### config.mk
export PLATFORM = ihp-sg13g2
export DESIGN_NAME = m_cp0
export DESIGN_NICKNAME = d
export VERILOG_FILES = /design/src/rtl/m_cp0_pkg.sv /design/src/rtl/m_cp0_arb.sv /design/src/rtl/m_cp0.sv
export SDC_FILE = /design/constraint.sdc
export NUM_CORES = 1
export LEC_CHECK = 0
export BUFFER_PORTS_ARGS = -buffer_cell sg13g2_buf_1
export CORE_ASPECT_RATIO = 0.9
export CORE_MARGIN = 20
export CORE_UTILIZATION = 40
export DETAILED_ROUTE_END_ITERATION = 6
export PLACE_DENSITY = 0.66
export SYNTH_ARGS = -nofsm -noshare
export SYNTH_HDL_FRONTEND = slang
export SYNTH_SLANG_ARGS = --single-unit
### constraint.sdc
create_clock -name clk -period 2.6 [get_ports clk]
set_clock_uncertainty 0.1 [all_clocks]
set_input_delay 0.78 -clock clk [delete_from_list [all_inputs] [get_ports clk]]
set_output_delay 0.78 -clock clk [all_outputs]
set_load 0.1 [all_outputs]
### src/rtl/m_cp0_pkg.sv
// Shared CP0 definitions: register numbers, exception codes, field layouts.
package m_cp0_pkg;

  localparam int unsigned XLEN    = 32;
  localparam int unsigned ADDR_W  = 5;
  localparam int unsigned EXC_W   = 5;
  localparam int unsigned HWINT_W = 6;

  localparam logic [ADDR_W-1:0] CP0_SR    = 5'd12;
  localparam logic [ADDR_W-1:0] CP0_CAUSE = 5'd13;
  localparam logic [ADDR_W-1:0] CP0_EPC   = 5'd14;
  localparam logic [ADDR_W-1:0] CP0_PRID  = 5'd15;

  localparam logic [EXC_W-1:0] EXC_INT  = 5'd0;
  localparam logic [EXC_W-1:0] EXC_ADEL = 5'd4;
  localparam logic [EXC_W-1:0] EXC_ADES = 5'd5;
  localparam logic [EXC_W-1:0] EXC_RI   = 5'd10;
  localparam logic [EXC_W-1:0] EXC_OV   = 5'd12;

  localparam logic [XLEN-1:0] EXC_ENTRY = 32'h0000_4180;

  typedef struct packed {
    logic [HWINT_W-1:0] im;
    logic               exl;
    logic               ie;
  } sr_t;

  typedef struct packed {
    logic               bd;
    logic [HWINT_W-1:0] ip;
    logic [EXC_W-1:0]   exc_code;
  } cause_t;

  function automatic logic [XLEN-1:0] pack_sr(input sr_t s);
    return {16'b0, s.im, 8'b0, s.exl, s.ie};
  endfunction

  function automatic logic [XLEN-1:0] pack_cause(input cause_t c);
    return {c.bd, 15'b0, c.ip, 3'b0, c.exc_code, 2'b00};
  endfunction

endpackage

### src/rtl/m_cp0_arb.sv
// Interrupt/exception arbitration: decides Req and the ExcCode to latch.
import m_cp0_pkg::*;

module m_cp0_arb (
  input  logic               reset,
  input  logic               ie,
  input  logic               exl,
  input  logic [HWINT_W-1:0] im,
  input  logic [HWINT_W-1:0] hw_int,
  input  logic [EXC_W-1:0]   exc_code_in,
  output logic               req_c,
  output logic [EXC_W-1:0]   exc_code_nxt_c
);

  logic int_req;
  logic exc_req;

  // Interrupts outrank synchronous exceptions; EXL blocks both.
  always_comb begin
    int_req        = ie & ~exl & (|(hw_int & im));
    exc_req        = ~exl & (exc_code_in != EXC_INT);
    req_c          = ~reset & (int_req | exc_req);
    exc_code_nxt_c = int_req ? EXC_INT : exc_code_in;
  end

endmodule

### src/rtl/m_cp0.sv
// M-stage CP0: SR/Cause/EPC/PRId, exception request and eret restart address.
import m_cp0_pkg::*;

module m_cp0 #(
  parameter logic [XLEN-1:0]    PRID_VALUE  = 32'h2021_0007,
  parameter logic [HWINT_W-1:0] SR_IM_RESET = 6'b000000
) (
  input  logic               clk,
  input  logic               reset,
  input  logic               en,
  input  logic [ADDR_W-1:0]  CP0Add,
  input  logic [XLEN-1:0]    CP0In,
  input  logic [XLEN-1:0]    VPC,
  input  logic               BDIn,
  input  logic [EXC_W-1:0]   ExcCodeIn,
  input  logic [HWINT_W-1:0] HWInt,
  input  logic               EXLClr,
  output logic [XLEN-1:0]    CP0Out,
  output logic [XLEN-1:0]    EPCOut,
  output logic               Req
);

  sr_t             sr;
  cause_t          cause;
  logic [XLEN-1:0] epc;
  logic [EXC_W-1:0] exc_code_nxt;
  logic [XLEN-1:0] victim_base;
  logic [XLEN-1:0] epc_nxt;
  logic [XLEN-1:0] cp0_in_aligned;
  logic            wr_sr;
  logic            wr_epc;

  m_cp0_arb u_arb (
    .reset          (reset),
    .ie             (sr.ie),
    .exl            (sr.exl),
    .im             (sr.im),
    .hw_int         (HWInt),
    .exc_code_in    (ExcCodeIn),
    .req_c          (Req),
    .exc_code_nxt_c (exc_code_nxt)
  );

  // Delay-slot victims restart at the branch, one word earlier (wraps at 0).
  always_comb begin
    victim_base    = VPC & ~XLEN'(3);
    epc_nxt        = BDIn ? (victim_base - XLEN'(4)) : victim_base;
    cp0_in_aligned = CP0In & ~XLEN'(3);
    wr_sr          = en & ~Req & (CP0Add == CP0_SR);
    wr_epc         = en & ~Req & (CP0Add == CP0_EPC);
  end

  always_ff @(posedge clk) begin
    if (reset) begin
      sr.im          <= SR_IM_RESET;
      sr.exl         <= 1'b0;
      sr.ie          <= 1'b0;
      cause.bd       <= 1'b0;
      cause.ip       <= '0;
      cause.exc_code <= '0;
      epc            <= '0;
    end else begin
      cause.ip <= HWInt;
      if (Req) begin
        sr.exl         <= 1'b1;
        cause.bd       <= BDIn;
        cause.exc_code <= exc_code_nxt;
        epc            <= epc_nxt;
      end else begin
        if (wr_sr) begin
          sr.im  <= CP0In[15:10];
          sr.ie  <= CP0In[0];
          // eret in the same cycle overrides the written EXL below.
          sr.exl <= CP0In[1] & ~EXLClr;
        end else if (EXLClr) begin
          sr.exl <= 1'b0;
        end
        if (wr_epc) begin
          epc <= cp0_in_aligned;
        end
      end
    end
  end

  // EPC bypass lets "mtc0 EPC; eret" issue back to back.
  always_comb begin
    EPCOut = (en && (CP0Add == CP0_EPC)) ? cp0_in_aligned : epc;
  end

  always_comb begin
    CP0Out = '0;
    case (CP0Add)
      CP0_SR:    CP0Out = pack_sr(sr);
      CP0_CAUSE: CP0Out = pack_cause(cause);
      CP0_EPC:   CP0Out = epc;
      CP0_PRID:  CP0Out = PRID_VALUE;
      default:   CP0Out = '0;
    endcase
  end

endmodule

Yosys cells after proc, flatten, opt, wreduce, memory -nomap -nowiden
Cells that the tools add are included.

Register bits: 52. Latch bits: 0. Memory bits (writable): 0. Memory bits (read-only): 0. Output and inout bits: 65. Memories kept: 0.

Add/sub/neg operators: 1. Multipliers: 0. Div/mod/pow operators: 0. $lt $le $gt $ge: 0. Equal/unequal tests: 4. Shift operators: 0. Muxes and demuxes: 9. Bitwise gates (word level): 14. Reduce and logical (&&, ||, !) cells: 6.

Operators with widths (number): $mux 32 (4); $pmux 32 s4 (1); $sub 32x3->32 const B (1); $eq 5x4->1 const B (4); $and 1x1->1 (8); $and 6x6->6 (1); $reduce_or 6->1 (1); $mux 5 (1); $reduce_bool 5->1 (1); $not 1->1 (4); $mux 1 (3); $reduce_bool 3->1 (1); $reduce_and 2->1 (1); $reduce_bool 2->1 (1); $logic_and 1x1->1 (1); $or 1x1->1 (1).

Logic depth before layout (Yosys ltp)
Gate-level depths: netlist of run 1.

Depth after elaboration: 10. Gate-level depth with buffers: 8.

By module
Synthesis of run 1 repeated with hierarchy kept, for this count alone.

Cells, all modules: 411. Area, all modules: 6141.2 µm².

By module, submodules not included: m_cp0 (instances 1, cells each 391, area each 5963.5 µm², sequential area each 2449.4 µm²); m_cp0_arb (instances 1, cells each 20, area each 177.7 µm², sequential area each 0.0 µm²).

Worst setup path after synthesis of run 1
No wires, ideal clock.

Path kind: input -> output. From: input CP0Add[1]. To: output CP0Out[31]. Arrival time: 1.969 ns. Required time: 1.720 ns. Path slack: -0.249 ns. Stages: 5. Buffers on the path: 2. Cell sequence: buf_2 -> buf_1 -> nor2b_1 -> a22oi_1 -> nor2_1.

Word-level cells in the longest chain between the ends: 2. Elaborated cells between the ends (all ways): 5.

RTL lines: start, declared (line m_cp0.sv:11) `input logic [ADDR_W-1:0] CP0Add,`; $eq 5x4->1 (line m_cp0.sv:92) `case (CP0Add)`; $pmux 32 s4 (*) (line m_cp0.sv:92); end, declared (line m_cp0.sv:18) `output logic [XLEN-1:0] CP0Out,`.

Mark *: on every way between the ends. The rest lies on a longest branch, timed or not.

Final worst setup path of run 1
From: input CP0Add[4]. To: output EPCOut[5].

Word-level cells in the longest chain between the ends: 3.

RTL lines: $eq 5x4->1 (line m_cp0.sv:87) `EPCOut = (en && (CP0Add == CP0_EPC)) ? cp0_in_aligned : epc;`; $logic_and 1x1->1 (line m_cp0.sv:87); $mux 32 (line m_cp0.sv:87); end, declared (line m_cp0.sv:19) `output logic [XLEN-1:0] EPCOut,`.

Every way passes these cells.

==> impl_results.md, run 1 <==
* FF+latch count, synth at 50
* Starting density of the core at 41.07%
* Vias/cell at 5.483
* Sequential fraction of the synthesis area at 38.28%
* Slowest stage delay, CP at 200 ps
* Final net count at 714
* Internal power at 0.001426 W
* Die height at 160.0 um
* PnR worst setup slack at 54.54 ps
* Final setup vio count at 0
* Clock Pin Slew Worst Setup and Hold Paths at 50 ps
* Worst Path Required at 1720 ps
* Final Cycle Share at 97.90%
* Hold Vio Cnt, Final at 0
* Final design utilization at 58.48%
* Fin area at 9112 sq um
* Core Region at 15,580 sq um
* Count leader, synth: dfrbpq_1
* Syn_area_per_cell at 15.65 sq um
* DP HPWL at 14,350 um
* Largest net degree at the start of global routing at 9
* Port bufs at 145
* R2R setup slack at 1050 ps
* Post-Route WL at 16,800 um
* Final Slew Violations at 0
* Vias in the first global route at 3,576
* Routability congestion estimate at 0.5514
* Worst-path cell chain: buf_1 > nand3b_1 > nor3_2 > buf_8 > buf_4 > mux2_1 > buf_8
* Hold Crit Endpoint: cause[11]
* Worst Setup Start Kind: input port
* CTS Buffer Depth at 2
* Fin crit period at 2545 ps
* Peak supply drop at 2.029 mV
* Hold depth at 2
* Clock buffer count from CTS at 9
* Critical Path AT at 1670 ps
* Synth area leaders: dfrbpq_1 38%, mux2_1 12%, a21oi_1 5.1%
* DRT iter0 DRCs at 220
* Worst R2R End: epc[22]
* Number of antenna diodes at 0
* DR vias at 3,471
* Worst hold start: cause[11]
* Power Density at 213.9 nW/um^2
* Routed wl Metal3 at 7153 um
* Buf/Inv on CP at 4
* Die width at 173.3 um
* Metal4 wire length at 348 um
* Grt total ovfl at 0
* Clock latency on the worst-skew pair at 230 ps
* Pleak at 474.2 nW
* # DRC at 0
* Status: finished, final reports clean
* Post-route insts no fill at 633
* # hold bufs at CTS at 0
* Mapped Cells at 409
* Top Metal Used: Metal4
* R2R cell count at 7
* Worst Path Max Fanout at 7
* Fraction of layout cells with a size suffix above 1 at 18.64%
* Per-cell routed wire length at 26.54 um
* Max-cap violations at 0
* N_taps at 0
* Slew @ Worst Pin at 393.3 ps
* Total GRT Usage at 8.120%
* Worst slack, placed at 20.12 ps
* Die area at 27,730 sq um
* Max Freq at 0.3929 GHz
* Wire length on Metal2 at 9296 um
* Cell taking the most area after synthesis: dfrbpq_1
* Top cell by count, worst path: buf_8
* Initial antenna violation count at 0
* CTS H-tree depth at 3
* CP top delay family: buffers and inverters
* Most frequent cells after synthesis: 50 x dfrbpq_1, 42 x mux2_1, 41 x nor2_1
* 1st-pass router iterations at 4
* Mapped cell area at 6399 sq um
* Site row count at 31
* NetSw at 0.0005224 W
* CTS tree: built
* Crit. End Element: output port
* Rel. slew slack at 84.31%
* First-pass GRT wire length at 25,320 um
* Min-Delay Path Class: reg -> reg
* Max-fanout violation count at 0
* Reg-to-Reg Start: sr[3]
* Clock Sinks at 50
* Number of distinct library cells after synthesis at 35
* Inst Count DP at 616
* Setup crit start: CP0Add[4]
* Combinational share of power at 26.7%
* Sequential Power Share at 57.3%
* Synth top area share at 38.28%
* Clock Power Share at 16.0%
* Root Buffer Master: buf_4
* Setup CP Type: in -> out
* Synth Warn # at 1
* Area Overhead vs Synth at 42.39%
* Final ANT Viol Nets at 0
* Primary FF master, synth: dfrbpq_1
* Placed inst area at 8930 sq um
* Slowest-stage cell, CP: mux2_1
* # IOs at 150
* Sw Ratio at 26.80%
-- layout by cell type (no fill, tap or decap), types with 4 or more instances in the layout --
cell type	Yosys	final
xnor2_1	15	15
nand2_1	18	18
a21oi_2	2	6
buf_8	5	69
a22oi_1	14	14
mux2_1	42	42
nand2b_1	12	12
nor2_2	0	12
buf_1	14	117
or3_1	4	4
nor2_1	41	29
o21ai_1	21	21
buf_2	10	8
nor3_2	5	5
nor4_2	7	7
inv_1	14	20
and3_1	7	7
and2_1	22	22
nor4_1	5	5
buf_4	6	10
dfrbpq_1	50	50
nor3_1	27	27
tiehi	1	50
a21oi_1	36	32
nor2b_1	9	9
-- state kept, by name, indices dropped and copies added (netlist names) --
| signal | count |
|---|---|
| sr | 8 |
| cause | 12 |
| epc | 30 |
-- power by group through the flow --
| stage | sequential [W] | clock [W] | combinational [W] |
|---|---|---|---|
| 2_1_floorplan | 0.00112 | 0 | 0.000328 |
| 3_3_place_gp | 0.00113 | 0 | 0.000512 |
| 3_5_place_dp | 0.00113 | 0 | 0.000518 |
| 4_1_cts | 0.00112 | 0.000325 | 0.000520 |
| 5_1_grt | 0.00112 | 0.000356 | 0.000548 |
| 6_report | 0.00112 | 0.000313 | 0.000520 |
-- per-layer routing --
metal	global-route usage [%]	vias to the layer above
Metal5	0	-
Metal4	0	0
Metal3	12.33	79
Metal2	21.24	1544
Metal1	-	1848
-- final cells by class --
class	count	area (sq um)
clock buffers	9	130.6
fillers	870	6468
repair buffers	195	2564
tie cells	52	377.4
multi-input cells	307	3482
clock inverters	6	32.66
inverters	14	76.20
flip-flops and latches	50	2449
-- metrics by stage --
stage | power, W | hold slack, ps | setup TNS, ps
6_report | 0.001949 | 211.9 | 0
2_1_floorplan | 0.001451 | 173.3 | -176.9
3_5_place_dp | 0.001649 | 199.7 | 0
4_1_cts | 0.001961 | 215.5 | 0
5_1_grt | 0.002023 | 235.8 | -3.348
3_3_place_gp | 0.001641 | 191.7 | 0
-- logic make-up after synthesis --
| group | after synthesis | share of synthesized area [%] |
|---|---|---|
| AOI/OAI and AO/OA | 76 | 11.56 |
| and+or+nand+nor | 171 | 25.83 |
| xor gates and xnor gates | 18 | 4.083 |
| muxes | 42 | 11.91 |
| buffers and inverters | 50 | 8.110 |
| other | 2 | 0.2268 |
| DFF | 50 | 38.28 |
-- worst max path at each step --
stage                            end  slack, ps  depth (start not counted)
after global placement     EPCOut[2]          8                          7
after CTS                 EPCOut[15]         20                          7
final                      EPCOut[5]         50                          7
after global routing      EPCOut[15]         -3                          7
after detailed placement   EPCOut[7]         20                          7
after floorplan            CP0Out[1]        -90                          5
-- worst min-delay path, cell delays in order (launching register included) --
cell and delay, ps:
dfrbpq_1 190, nand2_1 40, a21oi_1 50
-- repair_timing --
action / 4_1_cts / 5_1_grt
setup buffers: 0 / 2
setup endpoints to repair: 0 / 29
gates resized for setup: 0 / 1
No activity file was read; power rests on OpenSTA's default activity.
==> inputs of run 2 (changes only) <==
--- a/config.mk
+++ b/config.mk
@@ -10,6 +10,7 @@
 export CORE_MARGIN = 20
 export CORE_UTILIZATION = 40
 export DETAILED_ROUTE_END_ITERATION = 6
+export HOLD_SLACK_MARGIN = 0.15
 export PLACE_DENSITY = 0.66
 export SYNTH_ARGS = -nofsm -noshare
 export SYNTH_HDL_FRONTEND = slang
==> constraint.sdc (replaced) <==
create_clock -name clk -period 2.6 [get_ports clk]
set_clock_uncertainty 0.1 [all_clocks]
set_input_delay 0.78 -clock clk [delete_from_list [all_inputs] [get_ports clk]]
set_output_delay 0.78 -clock clk [all_outputs]
set_load 0.01 [all_outputs]
==> run 2 against run 1 <==
Sequential share of layout area grew 3.9 points. Register-to-register slack better by 30 ps. Largest cell class unchanged. Non-clock buffer count fell by 5. Sequential power is essentially flat. Global-route usage is 0.053 points lower. Power shrank 13%. First-iteration DRC count fell by 35%. Routed wire length decreased by 1.8%. Fmax increased by 1.3%. Utilization down 7.5 points.
==> impl_results.md, run 2 (synthesized netlist as in run 1, its figures left out) <==
* Worst Setup Start Kind: input port
* Crit. End Element: output port
* Inst Count DP at 613
* 1st-pass router iterations at 4
* Die area at 27,730 sq um
* CP top delay family: buffers and inverters
* # hold bufs at CTS at 0
* Post-Route WL at 16,490 um
* Per-cell routed wire length at 26.26 um
* Number of antenna diodes at 0
* Worst R2R End: sr[3]
* Placed inst area at 7780 sq um
* Reg-to-Reg Start: sr[3]
* CP Capture Point: EPCOut[22]
* Fin area at 7949 sq um
* Setup crit start: CP0Add[0]
* Total power at 0.001690 W
* Slowest stage delay, CP at 200 ps
* Top cell by count, worst path: buf_1
* Largest Register: epc
* Final Cycle Share at 96.65%
* RSZ-0062 raised after global routing: false
* Buf/Inv on CP at 4
* Critical Path AT at 1630 ps
* Area Overhead vs Synth at 24.21%
* Die height at 160.0 um
* Port bufs at 145
* Initial antenna violation count at 0
* Fraction of layout cells with a size suffix above 1 at 5.414%
* Root Buffer Master: buf_4
* Clock Pin Slew Worst Setup and Hold Paths at 50 ps
* Peak supply drop at 2.367 mV
* DP HPWL at 13,930 um
* Clock latency on the worst-skew pair at 240 ps
* Rel. slew slack at 83.48%
* Core Region at 15,580 sq um
* Max-cap violations at 0
* Min-Delay Path Class: reg -> reg
* Final setup vio count at 0
* Vias/cell at 5.467
* DR vias at 3,433
* Fillcell total at 983
* Fin crit period at 2513 ps
* Starting density of the core at 41.07%
* Multi-input logic area at 3417 sq um
* DRT iter0 DRCs at 143
* Total negative slack at 0 ps
* Status: finished, final reports clean
* Pleak at 495.2 nW
* Hold depth at 2
* N_taps at 0
* Max Freq at 0.3979 GHz
* Critical path depth at 7
* Site row count at 31
* CTS Buffer Depth at 2
* Post-route insts no fill at 628
* Grt total ovfl at 0
* First-pass GRT wire length at 25,160 um
* Final Slew Violations at 0
* Hold Vio Cnt, Final at 0
* Biggest regs: epc x30, cause x12, sr x8
* Clock Sinks at 50
* Most common cell after layout, fill and taps aside: buf_1
* Max-fanout violation count at 0
* Worst hold start: cause[11]
* Power Density at 212.6 nW/um^2
* Final design utilization at 51.02%
* Clock buffer count from CTS at 9
* Setup CP Type: in -> out
* Die width at 173.3 um
* Reg area at 2449 sq um
* Final net count at 709
* # IOs at 150
* # DRC at 0
* Post-CTS Setup Bufs at 0
* CTS tree: built
* Vias in the first global route at 3,597
* Worst Path Required at 1720 ps
* Max FFs per register at 30
* Slew @ Worst Pin at 414.2 ps
* Total GRT Usage at 8.067%
* Slowest-stage cell, CP: mux2_1
* Final ANT Viol Nets at 0
* R2R cell count at 6
* Largest net degree at the start of global routing at 9
* CTS H-tree depth at 3
* Most frequent cells in the layout: 180 x buf_1, 50 x dfrbpq_1, 50 x tiehi
* Worst Path Max Fanout at 8
* R2R setup slack at 1080 ps
* Routability congestion estimate at 0.5472
* Worst-path cell chain: buf_1 > nand2b_1 > nor3_2 > buf_8 > buf_4 > mux2_1 > buf_1
-- run 2: power by group --
| part | switching, W | internal [W] |
|---|---|---|
| registers | 0.0000192 | 0.00110 |
| logic | 0.000145 | 0.000112 |
| clock network | 0.000181 | 0.000135 |
-- run 2: through the flow --
| stage | setup WS, ps | hold slack (ps) |
|---|---|---|
| floorplan | 232.5 | 173.3 |
| global placement | 78.46 | 191.9 |
| detailed placement | 50.85 | 194.7 |
| CTS | 46.98 | 209.2 |
| global route | 7.961 | 221.7 |
| finish | 87.12 | 206.4 |
-- run 2: how the worst min path moves through the flow --
stage                     slack [ps]   endpoint
after floorplan                  170  cause[11]
after global placement           190  cause[11]
after detailed placement         190  cause[11]
after CTS                        210  cause[11]
after global routing             220  cause[11]
final                            210  cause[11]
-- run 2: layout make-up --
| class | instances | share of cell area [%] |
|---|---|---|
| clock inverters | 6 | 0.4109 |
| clock buffers | 9 | 1.643 |
| flip-flops and latches | 50 | 30.81 |
| inverters | 14 | 0.9587 |
| multi-input cells | 307 | 42.98 |
| tie cells | 52 | 4.748 |
| repair buffers | 190 | 18.44 |
-- run 2: repair_timing --
item                       CTS  global route
setup endpoints to repair    0             1
hold endpoints to repair     0             0
resized for setup            0             1
-- run 2: worst min-delay path, cell delays in order (launching register included) --
cell      delay (ps)
dfrbpq_1         190
nand2_1           30
a21oi_1           50
-- run 2: layer usage --
layer	routed length [um]	share of wire (%)	global-route usage [%]	vias up
Metal2	9137	55	21.13	1531
Metal1	-	-	-	1837
Metal4	304	1.8	0	2
Metal3	7042	43	12.24	63
Metal5	10	0.061	0	-
==> inputs of run 3 (changes only) <==
--- a/config.mk
+++ b/config.mk
@@ -5,13 +5,13 @@
 export SDC_FILE = /design/constraint.sdc
 export NUM_CORES = 1
 export LEC_CHECK = 0
-export BUFFER_PORTS_ARGS = -buffer_cell sg13g2_buf_1
 export CORE_ASPECT_RATIO = 0.9
 export CORE_MARGIN = 20
 export CORE_UTILIZATION = 40
 export DETAILED_ROUTE_END_ITERATION = 6
+export DONT_BUFFER_PORTS = 1
 export HOLD_SLACK_MARGIN = 0.15
-export PLACE_DENSITY = 0.66
+export PLACE_DENSITY = 0.55
 export SYNTH_ARGS = -nofsm -noshare
 export SYNTH_HDL_FRONTEND = slang
 export SYNTH_SLANG_ARGS = --single-unit
==> run 3 against run 2 <==
Global-route usage is 0.62 points lower. Sequential power hardly changed. Combinational power is 29% lower. Final area is 15% lower. Hold slack better by 1.3 ps. Die area did not move. Power down 4.2%. Sequential share of layout area increased by 5.3 points. Non-clock buffer count down 158. Worst setup slack improved by 19 ps. First-iteration DRC count is 22% lower. Sequential cell count did not move. Largest cell class unchanged.
==> impl_results.md, run 3 (synthesized netlist as in run 1, its figures left out) <==
* Status: finished, final reports clean
* DR vias at 2,898
* Final ANT Viol Nets at 0
* Initial antenna violation count at 0
* Die area at 27,730 sq um
* Worst Setup Start Kind: input port
* Pleak at 567.5 nW
* Area Overhead vs Synth at 5.897%
* DP HPWL at 12,640 um
* Port bufs at 0
* # hold bufs at CTS at 0
* Worst Path Max Fanout at 8
* Final setup vio count at 0
* CTS tree: built
* Per-cell routed wire length at 32.24 um
* Vias in the first global route at 3,124
* Most frequent cells in the layout: 50 x dfrbpq_1, 50 x tiehi, 42 x mux2_1
* Core Region at 15,580 sq um
* Max FFs per register at 30
* Die width at 173.3 um
* N_taps at 0
* Min Hold Slack at 207.8 ps
* Final design utilization at 43.50%
* Total GRT Usage at 7.451%
* Number of antenna diodes at 0
* Max Freq at 0.4010 GHz
* Reg-to-Reg Start: sr[3]
* Biggest regs: epc x30, cause x12, sr x8
* CTS H-tree depth at 3
* Critical Path AT at 1610 ps
* # IOs at 150
* Worst Path Required at 1720 ps
* Max-cap violations at 0
* Root Buffer Master: buf_4
* Die height at 160.0 um
* R2R cell count at 6
* Final net count at 551
* Vias/cell at 6.166
* R2R setup slack at 1050 ps
* Post-CTS sizing at 0
* Post-Route WL at 15,150 um
* Hold Vio Cnt, Final at 0
* Setup CP Type: in -> out
* Starting density of the core at 41.07%
* Worst hold start: cause[11]
* Power Density at 238.9 nW/um^2
* DRT iter0 DRCs at 112
* Post-CTS Setup Bufs at 0
* Final Cycle Share at 95.91%
* CTS Buffer Depth at 2
* # DRC at 0
* Crit. End Element: output port
* Hold depth at 2
* Grt total ovfl at 0
* Min-Delay Path Class: reg -> reg
* Worst R2R End: sr[3]
* First-pass GRT wire length at 22,920 um
* Post-route insts no fill at 470
* Largest net degree at the start of global routing at 34
* Site row count at 31
* 1st-pass router iterations at 4
* Clock buffer count from CTS at 9
* Peak supply drop at 2.029 mV
* Fraction of layout cells with a size suffix above 1 at 6.596%
* Max-fanout violation count at 0
* RSZ-0062 raised after global routing: false
* Inst Count DP at 455
* Final Slew Violations at 0
* Total negative slack at 0 ps
* Clock Sinks at 50
* Slew @ Worst Pin at 456.8 ps
* Fin crit period at 2494 ps
* Total power at 0.001619 W
* Hold Crit Endpoint: cause[11]
* Routability congestion estimate at 0.5646
* Clock latency on the worst-skew pair at 230 ps
* Largest Register: epc
* Rel. slew slack at 81.78%
* Clock Pin Slew Worst Setup and Hold Paths at 60 ps
## run 3: changes by cell type in the layout (fill, tap and decap cells not counted)
| cell | previous run | this run |
|---|---|---|
| buf_1 | 180 | 25 |
| buf_2 | 4 | 3 |
| buf_4 | 11 | 10 |
| buf_8 | 4 | 3 |
## run 3: routing by layer
metal / GRT usage (%) / share of wire (%) / wire (um) / up-vias
Metal5: 0 / 0 / 0 / -
Metal4: 0.1312 / 1.1 / 170 / 0
Metal3: 12.63 / 47 / 7116 / 39
Metal2: 17.62 / 52 / 7863 / 1339
Metal1: - / - / - / 1520
## run 3: how the worst max path moves through the flow
stage | depth (start not counted) | startpoint | slack, ps | end
floorplan | 5 | CP0Add[0] | 230 | EPCOut[17]
global placement | 5 | CP0Add[4] | 100 | EPCOut[15]
detailed placement | 5 | CP0Add[4] | 90 | EPCOut[16]
CTS | 5 | CP0Add[4] | 90 | EPCOut[16]
global route | 5 | CP0Add[4] | 30 | EPCOut[16]
finish | 5 | CP0Add[4] | 110 | EPCOut[16]
## run 3: cell type report
cell class / count / area (sq um)
Clock buffer: 9 / 130.6
Clock inverter: 6 / 32.66
Fill cell: 990 / 8803
Inverter: 14 / 76.20
Multi-Input combinational cell: 307 / 3417
Sequential cell: 50 / 2449
Tie cell: 52 / 377.4
Timing Repair Buffer: 32 / 293.9
## run 3: power breakdown
part	total [W]	internal [W]	switching, W
clock	0.000321	0.000135	0.000185
sequential	0.00111	0.00110	0.0000180
combinational	0.000183	0.0000770	0.000106
## run 3: critical path, cell delays in order
cell and delay (ps):
nand3b_1 150, nor3_2 170, buf_8 130, buf_2 140, mux2_1 230
## run 3: stage by stage
step	instance area [sq um]	setup slack (ps)
finish	6777	106.5
detailed placement	6613	91.25
global placement	6613	100.9
global route	6777	25.23
floorplan	6762	232.5
CTS	6777	88.25
